$ cat config.mk
export PLATFORM = asap7
export DESIGN_NAME = data_bus_bridge_flat
export DESIGN_NICKNAME = d
export VERILOG_FILES = /design/src/rtl/data_bus_bridge_if.sv /design/src/rtl/data_bus_bridge.sv /design/src/flat_wrapper.sv
export SDC_FILE = /design/constraint.sdc
export NUM_CORES = 1
export LEC_CHECK = 0
export BUFFER_PORTS_ARGS = -buffer_cell BUFx2_ASAP7_75t_R
export CAP_MARGIN = 15
export CORE_AREA = 1 1 15.2 15.4
export CORNER = WC
export CTS_BUF_LIST = BUFx8_ASAP7_75t_R BUFx16f_ASAP7_75t_R
export CTS_CLUSTER_DIAMETER = 25
export CTS_CLUSTER_SIZE = 40
export DETAILED_ROUTE_END_ITERATION = 10
export DIE_AREA = 0 0 16.2 16.4
export PLACE_DENSITY_LB_ADDON = 0.08
export SKIP_LAST_GASP = 1
export SLEW_MARGIN = 40
export SYNTH_ARGS = -nofsm -noshare
export SYNTH_HDL_FRONTEND = slang
export SYNTH_SLANG_ARGS = --single-unit
$ cat constraint.sdc
# times in ps, capacitances in fF
create_clock -name clock -period 1990 [get_ports clock]
set_input_delay 398 -clock clock [delete_from_list [all_inputs] [get_ports clock]]
set_output_delay 398 -clock clock [all_outputs]
set_load 5 [all_outputs]
$ cat src/rtl/data_bus_bridge_if.sv
// Core-side and memory-side signal bundle for data_bus_bridge.
// master: the bridge's view. slave: the core/memory environment's view.
interface data_bus_bridge_if;
  logic [31:0] core_address;
  logic [1:0]  core_width;
  logic        core_read;
  logic        core_write;
  logic [31:0] core_wdata;
  logic [31:0] core_rdata;
  logic        core_ready;
  logic        mem_req;
  logic        mem_we;
  logic [29:0] mem_addr;
  logic [3:0]  mem_be;
  logic [31:0] mem_wdata;
  logic [31:0] mem_rdata;
  logic        mem_ack;
  logic        bus_error;

  modport master (
    input  core_address, core_width, core_read, core_write, core_wdata,
    input  mem_rdata, mem_ack,
    output core_rdata, core_ready, bus_error,
    output mem_req, mem_we, mem_addr, mem_be, mem_wdata
  );

  modport slave (
    output core_address, core_width, core_read, core_write, core_wdata,
    output mem_rdata, mem_ack,
    input  core_rdata, core_ready, bus_error,
    input  mem_req, mem_we, mem_addr, mem_be, mem_wdata
  );
endinterface

$ cat src/rtl/data_bus_bridge.sv
// data_bus_bridge: converts byte/half/word core load-store requests into
// word-aligned bus transfers with byte enables and lane steering, returns
// right-justified load data and a registered one-cycle-late core_ready.
// Optional misalignment checking is enabled by defining DBUS_ALIGN_CHECK_EN.
module data_bus_bridge #(
  parameter int unsigned TIMEOUT = 255
) (
  input  logic               clock,
  input  logic               reset,
  data_bus_bridge_if.master  bus
);

  typedef enum logic {ST_IDLE, ST_BUSY} state_t;

  state_t      r_state;
  logic [31:0] r_addr;
  logic [1:0]  r_width;
  logic        r_we;
  logic [31:0] r_wdata;
  logic [31:0] r_count;
  logic        r_ready;
  logic [31:0] r_rdata;
  logic        r_error;

  logic        w_busy;
  logic        w_core_req;
  logic [31:0] w_addr;
  logic [1:0]  w_width;
  logic        w_we;
  logic [31:0] w_wdata_in;
  logic [1:0]  w_off;
  logic        w_misalign;
  logic        w_req;
  logic [3:0]  w_be;
  logic [31:0] w_wdata;
  logic [31:0] w_rdata_shift;

  assign w_busy     = (r_state == ST_BUSY);
  assign w_core_req = bus.core_read | bus.core_write;

  // Select the access source: live core inputs in IDLE, holding registers in BUSY
  always_comb begin
    w_addr     = bus.core_address;
    w_width    = bus.core_width;
    w_we       = bus.core_write;
    w_wdata_in = bus.core_wdata;
    if (w_busy) begin
      w_addr     = r_addr;
      w_width    = r_width;
      w_we       = r_we;
      w_wdata_in = r_wdata;
    end
  end

  // Effective lane offset and misalignment detection
  always_comb begin
    w_off      = w_addr[1:0];
    w_misalign = 1'b0;
    case (w_width)
      2'd0:    w_off = w_addr[1:0];
`ifdef DBUS_ALIGN_CHECK_EN
      2'd1: begin
        w_off      = w_addr[1:0];
        w_misalign = ~w_busy & w_core_req & (w_addr[1:0] == 2'd3);
      end
      default: begin
        w_off      = 2'd0;
        w_misalign = ~w_busy & w_core_req & (w_addr[1:0] != 2'd0);
      end
`else
      2'd1:    w_off = {w_addr[1], 1'b0};
      default: w_off = 2'd0;
`endif
    endcase
  end

  // Byte enables and write-data lane steering
  always_comb begin
    w_be    = 4'b1111;
    w_wdata = w_wdata_in;
    case (w_width)
      2'd0: begin
        w_be    = 4'b0001 << w_off;
        w_wdata = {4{w_wdata_in[7:0]}};
      end
      2'd1: begin
        w_be    = 4'b0011 << w_off;
        w_wdata = {2{w_wdata_in[15:0]}};
      end
      default: begin
        w_be    = 4'b1111;
        w_wdata = w_wdata_in;
      end
    endcase
  end

  assign w_req         = w_busy | (w_core_req & ~w_misalign);
  assign w_rdata_shift = bus.mem_rdata >> {w_off, 3'b000};

  // mem_req is gated by reset so it drops asynchronously even while the core
  // keeps presenting its request
  assign bus.mem_req    = w_req & ~reset;
  assign bus.mem_we     = w_we;
  assign bus.mem_addr   = w_addr[31:2];
  assign bus.mem_be     = w_be;
  assign bus.mem_wdata  = w_wdata;
  assign bus.core_ready = r_ready;
  assign bus.core_rdata = r_rdata;
  assign bus.bus_error  = r_error;

  // Transfer FSM: zero-wait completion in IDLE, wait/timeout handling in BUSY
  always_ff @(posedge clock or posedge reset) begin
    if (reset) begin
      r_state <= ST_IDLE;
      r_addr  <= '0;
      r_width <= '0;
      r_we    <= 1'b0;
      r_wdata <= '0;
      r_count <= '0;
      r_ready <= 1'b0;
      r_rdata <= '0;
      r_error <= 1'b0;
    end else begin
      r_ready <= 1'b0;
      case (r_state)
        ST_IDLE: begin
          if (w_misalign) begin
            r_ready <= 1'b1;
            r_rdata <= '0;
            r_error <= 1'b1;
          end else if (w_core_req) begin
            if (bus.mem_ack) begin
              r_ready <= 1'b1;
              if (!bus.core_write) r_rdata <= w_rdata_shift;
            end else begin
              r_addr  <= bus.core_address;
              r_width <= bus.core_width;
              r_we    <= bus.core_write;
              r_wdata <= bus.core_wdata;
              r_count <= '0;
              r_state <= ST_BUSY;
            end
          end
        end
        ST_BUSY: begin
          r_count <= r_count + 32'd1;
          if (bus.mem_ack) begin
            r_ready <= 1'b1;
            if (!r_we) r_rdata <= w_rdata_shift;
            r_state <= ST_IDLE;
          end else if ((TIMEOUT != 0) && (r_count == TIMEOUT)) begin
            r_ready <= 1'b1;
            r_rdata <= 32'hDEAD_BEEF;
            r_error <= 1'b1;
            r_state <= ST_IDLE;
          end
        end
        default: r_state <= ST_IDLE;
      endcase
    end
  end

endmodule
$ cat src/flat_wrapper.sv
// flat-port wrapper written by rule: the top's interface ports become plain ports
module data_bus_bridge_flat 
#(
  parameter int unsigned TIMEOUT = 255
)
  (clock, reset, bus_core_address, bus_core_width, bus_core_read, bus_core_write, bus_core_wdata, bus_mem_rdata, bus_mem_ack, bus_core_rdata, bus_core_ready, bus_bus_error, bus_mem_req, bus_mem_we, bus_mem_addr, bus_mem_be, bus_mem_wdata);
  data_bus_bridge_if bus_i ();
  input  logic clock;
  input  logic reset;
  input wire logic [$bits(bus_i.core_address)-1:0] bus_core_address;
  input wire logic [$bits(bus_i.core_width)-1:0] bus_core_width;
  input wire logic [$bits(bus_i.core_read)-1:0] bus_core_read;
  input wire logic [$bits(bus_i.core_write)-1:0] bus_core_write;
  input wire logic [$bits(bus_i.core_wdata)-1:0] bus_core_wdata;
  input wire logic [$bits(bus_i.mem_rdata)-1:0] bus_mem_rdata;
  input wire logic [$bits(bus_i.mem_ack)-1:0] bus_mem_ack;
  output wire logic [$bits(bus_i.core_rdata)-1:0] bus_core_rdata;
  output wire logic [$bits(bus_i.core_ready)-1:0] bus_core_ready;
  output wire logic [$bits(bus_i.bus_error)-1:0] bus_bus_error;
  output wire logic [$bits(bus_i.mem_req)-1:0] bus_mem_req;
  output wire logic [$bits(bus_i.mem_we)-1:0] bus_mem_we;
  output wire logic [$bits(bus_i.mem_addr)-1:0] bus_mem_addr;
  output wire logic [$bits(bus_i.mem_be)-1:0] bus_mem_be;
  output wire logic [$bits(bus_i.mem_wdata)-1:0] bus_mem_wdata;
  assign bus_i.core_address = bus_core_address;
  assign bus_i.core_width = bus_core_width;
  assign bus_i.core_read = bus_core_read;
  assign bus_i.core_write = bus_core_write;
  assign bus_i.core_wdata = bus_core_wdata;
  assign bus_i.mem_rdata = bus_mem_rdata;
  assign bus_i.mem_ack = bus_mem_ack;
  assign bus_core_rdata = bus_i.core_rdata;
  assign bus_core_ready = bus_i.core_ready;
  assign bus_bus_error = bus_i.bus_error;
  assign bus_mem_req = bus_i.mem_req;
  assign bus_mem_we = bus_i.mem_we;
  assign bus_mem_addr = bus_i.mem_addr;
  assign bus_mem_be = bus_i.mem_be;
  assign bus_mem_wdata = bus_i.mem_wdata;
  data_bus_bridge #(.TIMEOUT(TIMEOUT)) u_core (.clock(clock), .reset(reset), .bus(bus_i));
endmodule
==> results of run 1 <==
[report_power, final]
group / total [W] / internal, W / switching, W / leakage (nW)
clock network: 0.0000786 / 0.0000477 / 0.0000307 / 137
logic: 0.000114 / 0.0000496 / 0.0000631 / 1040
registers: 0.0000825 / 0.0000726 / 0.00000956 / 320
[metrics by stage]
stage	total power, W	setup WS, ps	cells	cell area (µm²)
2_1_floorplan	0.000170	375	1034	125
3_3_place_gp	0.000193	855	1288	139
3_5_place_dp	0.000195	856	1297	140
4_1_cts	0.000273	855	1329	147
5_1_grt	0.000283	839	1335	148
6_report	0.000275	851	1335	148
[layer usage]
metal | part of all wire | wire, µm | track usage | vias to the layer above
M2 | 0.34 | 899 | 0.272 | 5089
M5 | 0.045 | 121 | 0.0413 | 0
M4 | 0.12 | 329 | 0.0387 | 122
M6 | 0 | 0 | 0 | 0
M1 | - | - | - | 3549
M7 | 0 | 0 | 0 | -
M3 | 0.49 | 1320 | 0.239 | 679
[state kept, by name (all words and copies together), names as in the netlist]
name / count
u_core.r_width: 2
u_core.bus.core_rdata: 32
u_core.r_addr: 32
u_core.bus.bus_error: 1
u_core.r_count: 32
u_core.bus.core_ready: 1
u_core.r_we: 1
u_core.r_state: 1
u_core.r_wdata: 32
[kinds of logic (layout without fill, tap and decap cells)]
| family | count (synthesis) | count (layout) |
|---|---|---|
| xor gates and xnor gates | 1 | 1 |
| other | 1 | 134 |
| DFF | 134 | 134 |
| AOI/OAI and AO/OA | 301 | 301 |
| buffers and inverters | 154 | 349 |
| and+or+nand+nor | 310 | 310 |
[worst register-to-register path, stage by stage, from the launching register on]
cell	delay (ps)
DFFASRHQNx1	80
BUFx2	77
INVx5	53
BUFx16f	56
NAND3x1	48
AO221x1	47
BUFx2	95
AO221x1	74
AND4x1	51
AO21x1	28
[synth_stat cells, types with 4 or more instances]
cell type / count
AND2x2: 49
AND3x1: 28
AND4x1: 11
AO21x1: 105
AO221x1: 12
BUFx2: 63
DFFASRHQNx1: 134
INVx1: 88
NAND2x1: 137
NOR2x1: 29
OA211x2: 39
OA21x2: 126
OAI21x1: 4
OR2x2: 13
OR3x1: 25
OR4x1: 8
OR5x1: 4
[layout make-up]
type | count | area (µm²) | area share
Clock buffer | 17 | 5.31 | 0.0357
Inverter | 88 | 3.95 | 0.0266
Tie cell | 134 | 5.86 | 0.0395
Timing Repair Buffer | 229 | 18.9 | 0.127
Multi-Input combinational cell | 612 | 59.1 | 0.398
Clock inverter | 15 | 1.49 | 0.0100
Sequential cell | 134 | 50.8 | 0.342
Tap cell | 106 | 3.09 | 0.0208
[worst paths after layout]
check / start / end / slack, ps / cells past startpoint
worst min register to register: u_core.bus.bus_error$_DFFE_PP0P_ / u_core.bus.bus_error$_DFFE_PP0P_ / 88 / 1
max in group asynchronous: reset / u_core.bus.core_rdata[3]$_DFFE_PP0P_ / 1463 / 3
worst max-delay path: bus_core_width[1] / bus_mem_be[0] / 851 / 6
worst max register to register: u_core.r_state$_DFF_PP0_ / u_core.bus.core_rdata[7]$_DFFE_PP0P_ / 1346 / 9
min in group asynchronous: reset / u_core.r_addr[19]$_DFFE_PP0P_ / 330 / 2
worst min-delay path: u_core.bus.bus_error$_DFFE_PP0P_ / u_core.bus.bus_error$_DFFE_PP0P_ / 88 / 1
==> reports/results.tsv, run 1 <==
metric	value	unit
vdd_drop_max	0.779	mV
leakagePower	1500	nW
coreArea	202	µm²
fin_setup_tns	0	ps
fin_hold_ws	87.9	ps
synthTopCellsByArea	DFFASRHQNx1, OA21x2, NAND2x1	
cts_resized	0	
overflow	0	
hold_viol_final	0	
status	finished, final reports clean	
io_buffers	204	
fillCellCount	1134	
postCtsSetupBuffers	0	
ys_warn_count	1	
cp.arrival	741	ps
detail_route.wl_per_cell	2.00	µm
post-route-util	0.733	
rows	53	
vias_per_cell	7.07	
cts_tree	done	
n_antenna_cell	0	
area_growth	25.0	%
cp_slowest_cell	BUFx2	
criticalPathCategory	in -> out	
dr.first_iter.drc_count	297	
place_congestion	0.574	
crit_family	buffers and inverters	
nets	1319	
worstHoldPathType	reg -> reg	
clkLatencyLatePin	112	ps
design.die.area	266	µm²
synth.ff_latch_count	134	
synthArstFlopShare	1.00	
slew_viol_final	0	
clk_pin_slew	19	ps
end_kind	primary output	
ios	205	
drtAntennaViolNets	0	
grt_usage	0.120	
avgSynthCellArea	0.132	µm²
layout_worst_path_cycle_share	0.572	
dp.final_hpwl	1.94	mm
h-tree-depth	4	
die_x	16.2	µm
clockBufferDepth	2	
path_common_cell	BUFx2	
synthAdderAreaFrac	0	
synth_xor_xnor_area_share	0.00135	
cts_sinks	134	
drt-total-wl	2.67	mm
cp_max_fo	35	
mostFrequentLayoutCell	BUFx2	
clock_skew	8.65	ps
min_period	1139	ps
cts_hold_buf	0	
root_buffer	BUFx8	
grt_pass1_wl	4.13	mm
syn_inst	901	
synth_comb_area_leader	compound AO/OA/AOI/OAI gates	
slew_headroom	0.459	
final-setup-viol-count	0	
numCtsBuffers	17	
synth-compound-area-share	0.262	
synth_top_area_cell	DFFASRHQNx1	
clock.fmax	0.878	GHz
syn_area	119	µm²
start_util	0.587	
drt_pass1_iterations	4	
max_stage_delay	82	ps
seq_area_frac_synth	0.428	
num_vias	9439	
drive_gt1_frac	0.407	
die_y	16.4	µm
synth_top_area_frac	0.428	
synthSimpleGateAreaFrac	0.234	
ys.flop_type	DFFASRHQNx1	
grt_max_degree	79	
critPathRequiredTime	1592	ps
synthDistinctLibCells	31	
maxCapViolCount	0	
crit_buf_inv	3	
rsz0062_at_grt	false	
start_kind	primary input	
drc_errors	0	
path_cells	BUFx2, OR3x1, AO221x1, BUFx2, AND2x2, BUFx2	
worst_pin_slew	173	ps
power.density	1850	nW/µm²
final_cell_mix	BUFx2, NAND2x1, DFFASRHQNx1, TIEHIx1, OA21x2	
grt_pass1_vias	8517	
Power figures use the tool's default switching activity.
==> run 2: changes to the inputs <==
Settings changed: ABC_AREA set to 1, CORE_AREA 1 1 15.2 15.4 to 1 1 17.4 17.6, DIE_AREA 0 0 16.2 16.4 to 0 0 18.4 18.6.
Clock period 1990 ps to 928 ps, I/O delays scaled along.
==> reports/results.tsv, run 2 <==
metric	value	unit
status	finished, final reports clean	
syn_inst	1073	
drt-total-wl	3.14	mm
final_cell_mix	BUFx2, INVx1, DFFASRHQNx1, TIEHIx1, AO21x1	
grt_usage	0.111	
instances_no_fill	1468	
r2r_slack	229	ps
grt_pass1_vias	9486	
fin_setup_tns	0	ps
drc_errors	0	
clockBufferDepth	2	
numCtsBuffers	17	
min_from	u_core.bus.core_rdata[10]$_DFFE_PP0P_	
synth-compound-area-share	0.268	
hold_depth	3	
max_stage_delay	154	ps
synth.ff_latch_count	134	
r2r_cells	10	
rsz0062_at_grt	false	
n_antenna_cell	0	
root_buffer	BUFx8	
rows	61	
path_common_cell	BUFx2	
synthArstFlopShare	1.00	
slew_headroom	0.439	
cts_hold_buf	0	
h-tree-depth	4	
start_kind	register	
path_cells	BUFx2, NAND2x1, OAI21x1, NOR2x2, AND2x2, AO221x1, BUFx2	
clkLatencyLatePin	113	ps
cp_max_fo	31	
synthTopCellsByArea	DFFASRHQNx1, OAI21x1, AO21x1	
yosysMostFrequentCell	INVx1	
synthAdderAreaFrac	0	
ios	205	
maxCapViolCount	0	
dp.final_hpwl	2.34	mm
num_vias	10300	
fillCellCount	1549	
min_period	883	ps
vdd_drop_max	2.62	mV
syn_area	134	µm²
slew_viol_final	0	
ys.flop_type	DFFASRHQNx1	
synthDistinctLibCells	33	
grt_max_degree	62	
die_x	18.4	µm
synthSimpleGateAreaFrac	0.226	
synth_comb_area_leader	compound AO/OA/AOI/OAI gates	
worst_pin_slew	179	ps
reg2reg_from	u_core.r_state$_DFF_PP0_	
power.density	3770	nW/µm²
postCtsSetupBuffers	0	
nets	1436	
synth_top_area_cell	DFFASRHQNx1	
drt_pass1_iterations	4	
final-setup-viol-count	0	
drive_gt1_frac	0.294	
overflow	0	
clock.fmax	1.13	GHz
yosys-top-cells-count	INVx1, DFFASRHQNx1, AO21x1, BUFx2, NOR2x1	
placed_cells	1432	
clk_pin_slew	19	ps
startpoint	u_core.r_state$_DFF_PP0_	
grt_pass1_wl	4.89	mm
drtAntennaViolNets	0	
layout_worst_path_cycle_share	0.952	
place_congestion	0.572	
fin_hold_ws	94.6	ps
dr.first_iter.drc_count	198	
start_util	0.497	
cp_slowest_cell	DFFASRHQNx1	
cts_resized	0	
io_buffers	204	
synth_xor_xnor_area_share	0.00120	
ys_warn_count	1	
critPathRequiredTime	742	ps
criticalPathCategory	reg -> out	
leakagePower	1560	nW
mostFrequentLayoutCell	BUFx2	
design.die.area	342	µm²
synth_top_area_frac	0.379	
die_y	18.6	µm
hold_viol_final	0	
cts_tree	done	
seq_area_frac_synth	0.379	
detail_route.wl_per_cell	2.14	µm
area_growth	18.5	%
clock_skew	8.72	ps
cp.arrival	697	ps
vias_per_cell	7.00	
worstHoldPathType	reg -> reg	
end_kind	primary output	
avgSynthCellArea	0.125	µm²
coreArea	269	µm²
cts_sinks	134	
## run 2: changes by cell type after synthesis, sizes merged, moves of 61 or more
cell,before,now
BUF,66,127
INV,88,149
NAND2,137,72
NOR2,29,103
OA21,126,15
OAI21,4,93
## run 2: path summary, 6_finish.rpt
kind | end
worst max-delay path | bus_mem_wdata[30]
worst min register to register | u_core.bus.core_rdata[10]$_DFFE_PP0P_
worst max register to register | u_core.bus.core_rdata[5]$_DFFE_PP0P_
min in group asynchronous | u_core.r_count[28]$_DFFE_PP0P_
max in group asynchronous | u_core.r_wdata[16]$_DFFE_PP0P_
worst min-delay path | u_core.bus.core_rdata[10]$_DFFE_PP0P_
## run 2: cells by family (layout without fill, tap and decap cells)
logic type | after synthesis | after routing
buffers and inverters | 276 | 416
other | 1 | 134
AND/OR/NAND/NOR | 324 | 324
flip-flops | 134 | 134
AO/OA/AOI/OAI | 337 | 337
XOR/XNOR | 1 | 1
## run 2: metal layers
| metal | track usage | routed length, µm | share of wire |
|---|---|---|---|
| M2 | 0.251 | 1160 | 0.37 |
| M7 | 0 | 0 | 0 |
| M6 | 0 | 0 | 0 |
| M3 | 0.216 | 1480 | 0.47 |
| M5 | 0.0327 | 134 | 0.043 |
| M4 | 0.0473 | 362 | 0.12 |
## run 2: layout make-up
cell class	instances	area [µm²]	share of cell area
clock buffers	21	6.01	0.0378
clock inverters	11	0.919	0.00579
multi-input cells	662	66.3	0.418
inverters	149	6.81	0.0429
tie cells	134	5.86	0.0369
repair buffers	235	18.5	0.117
flip-flops and latches	134	50.8	0.320
well taps	122	3.56	0.0224
## run 2: worst max-delay path: cells and delay by family (launching register included)
| kind | cells | cell delay [ps] |
|---|---|---|
| buffers and inverters | 2 | 156 |
| AO/OA/AOI/OAI | 2 | 65 |
| flip-flops | 1 | 154 |
| AND/OR/NAND/NOR | 3 | 205 |
## run 2: metrics by stage
stage / power, W / setup slack, ps / area (µm²) / utilization
finish: 0.000599 / 45.0 / 159 / 0.589
global route: 0.000619 / 14.8 / 159 / 0.589
CTS: 0.000601 / 42.2 / 158 / 0.586
detailed placement: 0.000424 / 165 / 151 / 0.560
global placement: 0.000419 / 135 / 149 / 0.554
floorplan: 0.000382 / 117 / 140 / -
## run 2: power by group
| group | total [W] | internal, W | switching (W) |
|---|---|---|---|
| clock | 0.000177 | 0.000112 | 0.0000649 |
| combinational | 0.000261 | 0.0000943 | 0.000165 |
| sequential | 0.000161 | 0.000150 | 0.0000115 |
| total | 0.000599 | 0.000356 | 0.000242 |
==> run 3: changes to the inputs <==
Settings changed: BUFFER_PORTS_ARGS -buffer_cell BUFx2_ASAP7_75t_R to -buffer_cell BUFx3_ASAP7_75t_R.
==> reports/results.tsv, run 3 (synthesized netlist as in run 2, its figures left out) <==
metric	value	unit
status	finished, final reports clean	
n_antenna_cell	0	
rsz0062_at_grt	false	
area_growth	21.0	%
r2r_cells	7	
root_buffer	BUFx8	
placed_cells	1435	
max_stage_delay	142	ps
fin_ws	37.1	ps
maxCapViolCount	0	
nets	1437	
num_vias	10400	
ios	205	
criticalPathCategory	reg -> out	
mostFrequentLayoutCell	BUFx3	
instances_no_fill	1469	
post-place-ws	154	ps
critPathRequiredTime	742	ps
power.density	3790	nW/µm²
grt_pass1_wl	4.88	mm
drtAntennaViolNets	0	
slew_viol_final	0	
vdd_drop_max	2.71	mV
slew_headroom	0.414	
fin_setup_tns	0	ps
clkLatencyLatePin	114	ps
coreArea	269	µm²
dr.first_iter.drc_count	263	
cts_resized	0	
clk_pin_slew	19	ps
start_util	0.497	
io_buffers	204	
design.die.area	342	µm²
clockBufferDepth	2	
drt-total-wl	3.14	mm
cts_hold_buf	0	
power	0.000614	W
worst_pin_slew	187	ps
overflow	0	
end_kind	primary output	
path_cells	BUFx5, INVx3, BUFx3, AO21x1, AO21x1, BUFx3	
hold_viol_final	0	
cp_slowest_cell	DFFASRHQNx1	
layout_worst_path_cycle_share	0.960	
drt_pass1_iterations	4	
drive_gt1_frac	0.295	
grt_max_degree	69	
die_x	18.4	µm
start_kind	register	
cts_tree	done	
postCtsSetupBuffers	0	
cp_max_fo	68	
fillCellCount	1482	
vias_per_cell	7.06	
leakagePower	1660	nW
die_y	18.6	µm
drc_errors	0	
grt_usage	0.110	
final_cell_mix	BUFx3, INVx1, DFFASRHQNx1, TIEHIx1, AO21x1	
numCtsBuffers	17	
cp.arrival	705	ps
h-tree-depth	4	
final-setup-viol-count	0	
grt_pass1_vias	9387	
clock.fmax	1.12	GHz
clock_skew	10.7	ps
rows	61	
worstHoldPathType	in -> async	
dp.final_hpwl	2.31	mm
place_congestion	0.587	
min_period	891	ps
cts_sinks	134	
post-route-util	0.601	
detail_route.wl_per_cell	2.14	µm
startpoint	u_core.r_state$_DFF_PP0_	
reg2reg_from	u_core.r_state$_DFF_PP0_	
==> run 3: changes by cell type in the layout (fill, tap and decap cells not counted), moves of 2 or more <==
cell          delta
CKINVDCx5p33     +2
BUFx3          +206
INVx4            +2
BUFx8            -3
INVx6            +2
BUFx2          -204
==> run 3: worst max-delay path: cells and delay by family (launching register included) <==
family,cells,cell delay [ps]
AOI/OAI and AO/OA,2,85
DFF,1,142
buffers and inverters,4,349
==> run 3: worst paths after layout <==
path | to | slack [ps]
setup / recovery | bus_mem_wdata[22] | 37
setup reg to reg | u_core.bus.core_rdata[27]$_DFFE_PP0P_ | 164
hold / removal | u_core.bus.core_rdata[21]$_DFFE_PP0P_ | 92
min in group clock | u_core.bus.core_rdata[7]$_DFFE_PP0P_ | 95
max in group asynchronous | u_core.r_wdata[25]$_DFFE_PP0P_ | 465
hold reg to reg | u_core.bus.core_rdata[7]$_DFFE_PP0P_ | 95
==> run 3: final cells by class <==
cell class / instances / area [µm²] / area share
Tap cell: 122 / 3.56 / 0.0220
Tie cell: 134 / 5.86 / 0.0362
Inverter: 149 / 6.78 / 0.0418
Clock inverter: 14 / 2.07 / 0.0128
Timing Repair Buffer: 236 / 21.3 / 0.131
Clock buffer: 18 / 5.48 / 0.0338
Sequential cell: 134 / 50.8 / 0.313
Multi-Input combinational cell: 662 / 66.3 / 0.409
==> run 3: report_power, final <==
part / switching [W] / leakage [nW] / total, W / internal, W
clock network: 0.0000705 / 144 / 0.000177 / 0.000107
registers: 0.0000113 / 293 / 0.000161 / 0.000150
logic: 0.000166 / 1220 / 0.000275 / 0.000108
total: 0.000248 / 1660 / 0.000614 / 0.000364
==> run 3: through the flow <==
| step | hold WS, ps | area (µm²) |
|---|---|---|
| 3_5_place_dp | 95.4 | 154 |
| 4_1_cts | 92.7 | 162 |
| 5_1_grt | 89.7 | 162 |
| 2_1_floorplan | 98.1 | 140 |
| 3_3_place_gp | 95.3 | 152 |
| 6_report | 92.1 | 162 |
==> run 3: layer usage <==
layer  part of all wire  track usage  wire length [µm]
M2                 0.38        0.261              1210
M3                 0.47        0.210              1470
M4                 0.12       0.0448               366
M5                0.032       0.0283               102
M6                    0            0                 0
M7                    0            0                 0
